**src/rtl/mp3_dct_pkg.sv**
```systemverilog
// mp3_dct_pkg
// Shared definitions for the 4-point DCT-II / DCT-III (IDCT) datapaths.
// Contents:
//   FRAC_BITS, Q_ONE : Q1.14 fixed-point format of the transform constants
//   CW               : width of one transform constant
//   DCT2_C[k][n]     : forward DCT-II constants, cos(pi/4*k*(n+0.5)) in Q1.14
//   IDCT_C[k][n]     : inverse constants, 0.5*w_k*cos(pi/4*k*(n+0.5)) in Q1.14
//                      with w_0 = 0.5 and w_k = 1 otherwise
//   state_t          : sequencing state of the serial MAC transform blocks
// All constants are truncated toward zero.
package mp3_dct_pkg;

  localparam int FRAC_BITS = 14;
  localparam int Q_ONE     = 16384;
  localparam int CW        = 16;

  // Forward table: row k is the k-th cosine basis sampled at n = 0..3.
  localparam logic signed [CW-1:0] DCT2_C [4][4] = '{
    '{ 16'sd16384,  16'sd16384,  16'sd16384,  16'sd16384},
    '{ 16'sd15136,  16'sd6269,  -16'sd6269,  -16'sd15136},
    '{ 16'sd11585, -16'sd11585, -16'sd11585,  16'sd11585},
    '{ 16'sd6269,  -16'sd15136,  16'sd15136, -16'sd6269 }
  };

  // Inverse table: row k holds the weight of X[k] in each output sample x[n].
  // The DC row carries the extra 0.5 so the pair is an exact inverse.
  localparam logic signed [CW-1:0] IDCT_C [4][4] = '{
    '{ 16'sd4096,  16'sd4096,  16'sd4096,  16'sd4096},
    '{ 16'sd7568,  16'sd3134, -16'sd3134, -16'sd7568},
    '{ 16'sd5792, -16'sd5792, -16'sd5792,  16'sd5792},
    '{ 16'sd3134, -16'sd7568,  16'sd7568, -16'sd3134}
  };

  typedef enum logic [1:0] {
    IDLE,
    MAC,
    ROUND,
    OUT
  } state_t;

endpackage

```
**src/rtl/mp3_round_sat.sv**
```systemverilog
// mp3_round_sat
// Combinational conversion of a wide fixed-point accumulator to a DW-bit
// sample: round half up at FRAC_BITS, then clamp to the signed DW range.
// Ports:
//   acc    in  AW  signed accumulator with FRAC_BITS fractional bits
//   sample out DW  signed rounded and saturated integer sample
module mp3_round_sat #(
  parameter int AW        = 32,
  parameter int DW        = 16,
  parameter int FRAC_BITS = 14
) (
  input  logic signed [AW-1:0] acc,
  output logic signed [DW-1:0] sample
);

  // One guard bit on top so the rounding add can never wrap.
  localparam logic signed [AW:0] HALF    = {{(AW-FRAC_BITS+1){1'b0}}, 1'b1, {(FRAC_BITS-1){1'b0}}};
  localparam logic signed [AW:0] SAT_MAX = {{(AW-DW+2){1'b0}}, {(DW-1){1'b1}}};
  localparam logic signed [AW:0] SAT_MIN = {{(AW-DW+2){1'b1}}, {(DW-1){1'b0}}};

  logic signed [AW:0] sum;
  logic signed [AW:0] shifted;

  always_comb begin
    sum     = $signed({acc[AW-1], acc}) + HALF;
    // Arithmetic shift floors, so the add above gives round-half-up.
    shifted = sum >>> FRAC_BITS;
    if (shifted > SAT_MAX) begin
      sample = SAT_MAX[DW-1:0];
    end else if (shifted < SAT_MIN) begin
      sample = SAT_MIN[DW-1:0];
    end else begin
      sample = shifted[DW-1:0];
    end
  end

endmodule

```
**src/rtl/idct_t3.sv**
```systemverilog
// idct_t3
// Serial 4-point inverse DCT (DCT-III). One coefficient group is accepted
// per handshake. The block spends four cycles multiplying one coefficient
// by a table row into four parallel accumulators, then one cycle rounding
// and saturating. It holds the samples until the output handshake.
// Ports:
//   clk                       in   clock
//   reset                     in   synchronous active-high reset
//   coef0..coef3              in   DW signed spectral inputs X[0..3]
//   in_valid / in_ready       in/out input handshake (ready only when idle)
//   out_sample0..out_sample3  out  DW signed reconstructed samples x[0..3]
//   out_valid / out_ready     out/in output handshake
module idct_t3 #(
  parameter int DW        = 16,
  parameter int FRAC_BITS = 14,
  parameter int AW        = 32
) (
  input  logic                 clk,
  input  logic                 reset,
  input  logic signed [DW-1:0] coef0,
  input  logic signed [DW-1:0] coef1,
  input  logic signed [DW-1:0] coef2,
  input  logic signed [DW-1:0] coef3,
  input  logic                 in_valid,
  output logic                 in_ready,
  output logic signed [DW-1:0] out_sample0,
  output logic signed [DW-1:0] out_sample1,
  output logic signed [DW-1:0] out_sample2,
  output logic signed [DW-1:0] out_sample3,
  output logic                 out_valid,
  input  logic                 out_ready
);

  import mp3_dct_pkg::*;

  localparam int PW = DW + CW;

  state_t               state;
  state_t               state_next;
  logic [1:0]           k_cnt;
  logic signed [DW-1:0] coef_reg   [4];
  logic signed [DW-1:0] coef_sel;
  logic signed [PW-1:0] prod       [4];
  logic signed [AW-1:0] acc        [4];
  logic signed [DW-1:0] rounded    [4];
  logic signed [DW-1:0] sample_reg [4];

  // State register.
  always_ff @(posedge clk) begin
    if (reset) begin
      state <= IDLE;
    end else begin
      state <= state_next;
    end
  end

  // Next state and handshake flags. Both flags depend only on the state
  // register, so neither valid nor ready has a combinational input path.
  always_comb begin
    state_next = state;
    in_ready   = 1'b0;
    out_valid  = 1'b0;
    case (state)
      IDLE: begin
        in_ready = 1'b1;
        if (in_valid) begin
          state_next = MAC;
        end
      end
      MAC: begin
        if (k_cnt == 2'd3) begin
          state_next = ROUND;
        end
      end
      ROUND: begin
        state_next = OUT;
      end
      OUT: begin
        out_valid = 1'b1;
        if (out_ready) begin
          state_next = IDLE;
        end
      end
      default: begin
        state_next = IDLE;
      end
    endcase
  end

  // One coefficient is broadcast per cycle against row k of the table,
  // giving that coefficient's contribution to all four samples at once.
  always_comb begin
    coef_sel = coef_reg[k_cnt];
    for (int n = 0; n < 4; n++) begin
      prod[n] = PW'(coef_sel) * PW'(IDCT_C[k_cnt][n]);
    end
  end

  // Datapath: latch on accept, accumulate during MAC (k=0 loads so no
  // explicit clear is needed between groups), capture samples in ROUND.
  always_ff @(posedge clk) begin
    if (reset) begin
      k_cnt <= 2'd0;
      for (int n = 0; n < 4; n++) begin
        coef_reg[n]   <= '0;
        acc[n]        <= '0;
        sample_reg[n] <= '0;
      end
    end else begin
      case (state)
        IDLE: begin
          if (in_valid) begin
            coef_reg[0] <= coef0;
            coef_reg[1] <= coef1;
            coef_reg[2] <= coef2;
            coef_reg[3] <= coef3;
            k_cnt       <= 2'd0;
          end
        end
        MAC: begin
          for (int n = 0; n < 4; n++) begin
            if (k_cnt == 2'd0) begin
              acc[n] <= AW'(prod[n]);
            end else begin
              acc[n] <= acc[n] + AW'(prod[n]);
            end
          end
          k_cnt <= k_cnt + 2'd1;
        end
        ROUND: begin
          for (int n = 0; n < 4; n++) begin
            sample_reg[n] <= rounded[n];
          end
        end
        default: begin
        end
      endcase
    end
  end

  // One rounding/saturation slice per output sample.
  for (genvar g = 0; g < 4; g++) begin : g_round
    mp3_round_sat #(
      .AW        (AW),
      .DW        (DW),
      .FRAC_BITS (FRAC_BITS)
    ) u_round_sat (
      .acc    (acc[g]),
      .sample (rounded[g])
    );
  end

  assign out_sample0 = sample_reg[0];
  assign out_sample1 = sample_reg[1];
  assign out_sample2 = sample_reg[2];
  assign out_sample3 = sample_reg[3];

endmodule

```
**config.mk**
```make
export PLATFORM = asap7
export DESIGN_NAME = idct_t3
export DESIGN_NICKNAME = d
export VERILOG_FILES = /design/src/rtl/mp3_dct_pkg.sv /design/src/rtl/mp3_round_sat.sv /design/src/rtl/idct_t3.sv
export SDC_FILE = /design/constraint.sdc
export NUM_CORES = 2
export LEC_CHECK = 0
export BUFFER_PORTS_ARGS = -buffer_cell BUFx2_ASAP7_75t_R
export CORE_AREA = 1 1 37.2 37.4
export CORNER = BC
export CTS_CLUSTER_DIAMETER = 40
export DETAILED_ROUTE_END_ITERATION = 10
export DIE_AREA = 0 0 38.2 38.4
export PLACE_DENSITY = 0.68
export SYNTH_ARGS = -nofsm -noshare
export SYNTH_HDL_FRONTEND = slang
export SYNTH_SLANG_ARGS = --single-unit
```
**constraint.sdc**
```tcl
# times in ps, capacitances in fF
create_clock -name clk -period 1129 [get_ports clk]
set_input_delay 112.9 -clock clk [delete_from_list [all_inputs] [get_ports clk]]
set_output_delay 112.9 -clock clk [all_outputs]
set_load 2 [all_outputs]
```
==> impl_metrics.csv <==
group,metric,value,unit
pwr,total_power,3.39,mW
clock_tree,cts_hold_buf,0,
setup_path,crit_buf_inv,5,
clock_tree,htreeDepth,1,
yosys,synth_ff_type,"DFFHQNx1",
yosys,ys_warn_count,1,
yosys,netlist_area,651,µm²
global_route,grt_max_degree,80,
setup_path,cp_num_cells,33,
setup_path,endpoint_kind,"flip-flop",
yosys,syn_nets,6081,
yosys,synthArstFlopShare,0,%
setup_path,path_max_fanout,24,
setup_path,crit_path_start_kind,"flip-flop",
setup_path,cp_slowest_cell,"FAx1",
sta,fin_crit_sh,95.8,%
yosys,ys_ff_latch,258,
sta,rsz0062_at_grt,"false",
global_route,grt.total_usage,14.1,%
final_layout,drive_gt1_share,34.5,%
worst_hold_path,holdPathStages,1,
worst_hold_path,min_from,"sample_reg[1][12]$_SDFFCE_PN0P_",
final_layout,nFillCells,6860,
sta,setup_violations,0,
setup_path,critPathArrivalTime,1140,ps
pwr,p_per_area,5160,nW/µm²
setup_path,criticalPathCategory,"flip-flop to flip-flop",
setup_path,cp_top_family,"compound AO/OA/AOI/OAI gates",
yosys,synth_most_common_cell,"INVx1",
setup_path,slowest_delay,104,ps
pwr,worst_ir_drop_vdd,0.00226,V
sta,slew_viol_final,0,
sta,tightest_slew,236,ps
placed_design,port_buffers,133,
placed_design,dp_hpwl,14.2,mm
clock_tree,cts_inserted_buffers,17,
placed_design,gp_congestion,0.718,
clock_tree,clk_path_buf_depth,3,
yosys,synth_cell_type_count,50,
final_layout,fin_nets,5921,
global_route,grt_pass1_vias,43683,
clock_tree,clock_latency,77,ps
sta,slew_headroom,26.2,%
sta,finalHoldViolCount,0,
floorplan,fp.dieH,38.4,µm
sta,worst_clock_skew,9.85,ps
yosys,synth.avg_cell_area,0.116,µm²
global_route,grt_pass1_wl,26.1,mm
routing,drt_first_pass_iters,6,
yosys,synth.top_cells.by_count,"817 x INVx1, 450 x XNOR2x2, 427 x AO21x1",
final_layout,largest_reg_flops,124,
floorplan,die_area,1470,µm²
clock_tree,cts.sinks,258,
floorplan,die_w,38.2,µm
routing,detail-route-antenna-nets,0,
routing,remaining_drc_errors,0,
final_layout,insertedDiodeCount,0,
placed_design,post_dp_cell_area,649,µm²
worst_hold_path,hp-class,"flip-flop to flip-flop",
floorplan,boundaryPins,134,
routing,wl,17.8,mm
yosys,yosysTopAreaCell,"FAx1",
clock_tree,cts_root_buffer,"BUFx8",
routing,drt_iter0_markers,1603,
sta,fin_setup_tns,0,ps
final_layout,synthToLayoutAreaGrowth,0.876,%
setup_path,reg2reg_depth,33,
clock_tree,cts_setup_buffers,0,
run,maxCapViolCount,0,
sta,hold_slack,35.3,ps
yosys,synth_top_area_share,12.1,%
routing,wire_per_inst,3.07,µm
floorplan,rows,134,
setup_path,critPathMostFrequentCell,"AND2x2",
global_route,overflow,0,
placed_design,dp_cells,5783,
final_layout,stdcell_count,5813,
sta,fmax,924,MHz
sta,finalCriticalPeriod,1082,ps
yosys,seq_area_frac_synth,11.6,%
yosys,syn_inst,5626,
status,outcome,"complete, no violations",
pwr,power.static_leakage,484,nW
clock_tree,clk_pin_slew_worst_paths,13,ps
yosys,synth_area_leaders,"FAx1 12%, DFFHQNx1 12%, XNOR2x2 11%",
clock_tree,cts_tree,"built",
routing,via_count,51144,
floorplan,start_util,49.8,%
final_layout,finish.instance_area,657,µm²
floorplan,core,1310,µm²
routing,routed_via_density,8.80,
clock_tree,ctsResizeCount,0,
setup_path,cp.required,1188,ps
## metrics by stage
stage	utilization, %	setup WS, ps
final	50.2	47.3
after global routing	50.2	12.5
after detailed placement	49.6	64.4
after global placement	49.6	75.1
after CTS	50.2	63.3
after floorplan	-	53.3
## where the power goes
part | internal (mW) | switching [mW] | leakage, nW
Sequential | 0.410 | 0.0795 | 42.5
Combinational | 1.23 | 1.35 | 434
Clock | 0.167 | 0.148 | 7.17
Total | 1.80 | 1.58 | 484
## area by class of cell
type | instances | area (µm²) | area share (%)
Clock buffer | 23 | 6.43 | 0.979
Inverter | 819 | 35.9 | 5.47
Clock inverter | 7 | 1.46 | 0.222
Tap cell | 336 | 9.80 | 1.49
Multi-Input combinational cell | 4171 | 512 | 77.9
Sequential cell | 258 | 75.3 | 11.5
Timing Repair Buffer | 199 | 15.9 | 2.43
## per-layer routing
metal | wire [µm] | global-route usage (%) | vias up
M1 | - | - | 17757
M2 | 6060 | 33.5 | 28409
M3 | 8340 | 27.4 | 4553
M4 | 2930 | 5.72 | 377
M5 | 400 | 1.94 | 42
M6 | 73 | 0.391 | 6
M7 | 20 | 0.102 | -
## kinds of logic (layout without fill, tap and decap cells)
group / Yosys count / in the layout / synth area share, %
compound gates: 1527 / 1527 / 27.7
xor+xnor: 613 / 613 / 15.1
fa+ha+maj: 542 / 542 / 15.3
buf+inv: 1197 / 1048 / 9.83
flops: 258 / 258 / 11.6
simple gates: 1489 / 1489 / 20.5
## final timing paths
path | end | slack (ps)
worst max register to register | acc[1][31]$_SDFFCE_PN0P_ | 47
worst min register to register | sample_reg[1][12]$_SDFFCE_PN0P_ | 35
worst min-delay path | sample_reg[1][12]$_SDFFCE_PN0P_ | 35
worst max-delay path | acc[1][31]$_SDFFCE_PN0P_ | 47
## placed cells by master (no fill, tap or decap), types with 35 or more instances in the layout
| cell type | count |
|---|---|
| AND3x1 | 173 |
| OAI22x1 | 61 |
| NOR2x1 | 248 |
| OA211x2 | 109 |
| BUFx3 | 58 |
| FAx1 | 387 |
| OAI21x1 | 138 |
| AND2x2 | 322 |
| AO32x1 | 113 |
| XNOR2x2 | 450 |
| AO221x1 | 70 |
| AO21x1 | 426 |
| XOR2x2 | 159 |
| OR3x1 | 197 |
| MAJx2 | 155 |
| DFFHQNx1 | 255 |
| INVx1 | 815 |
| AOI211x1 | 35 |
| OR2x2 | 161 |
| NAND2x1 | 289 |
| BUFx2 | 134 |
| OA21x2 | 195 |
| AOI21x1 | 88 |
| AO22x1 | 159 |
(Power assumes the default switching activity.)
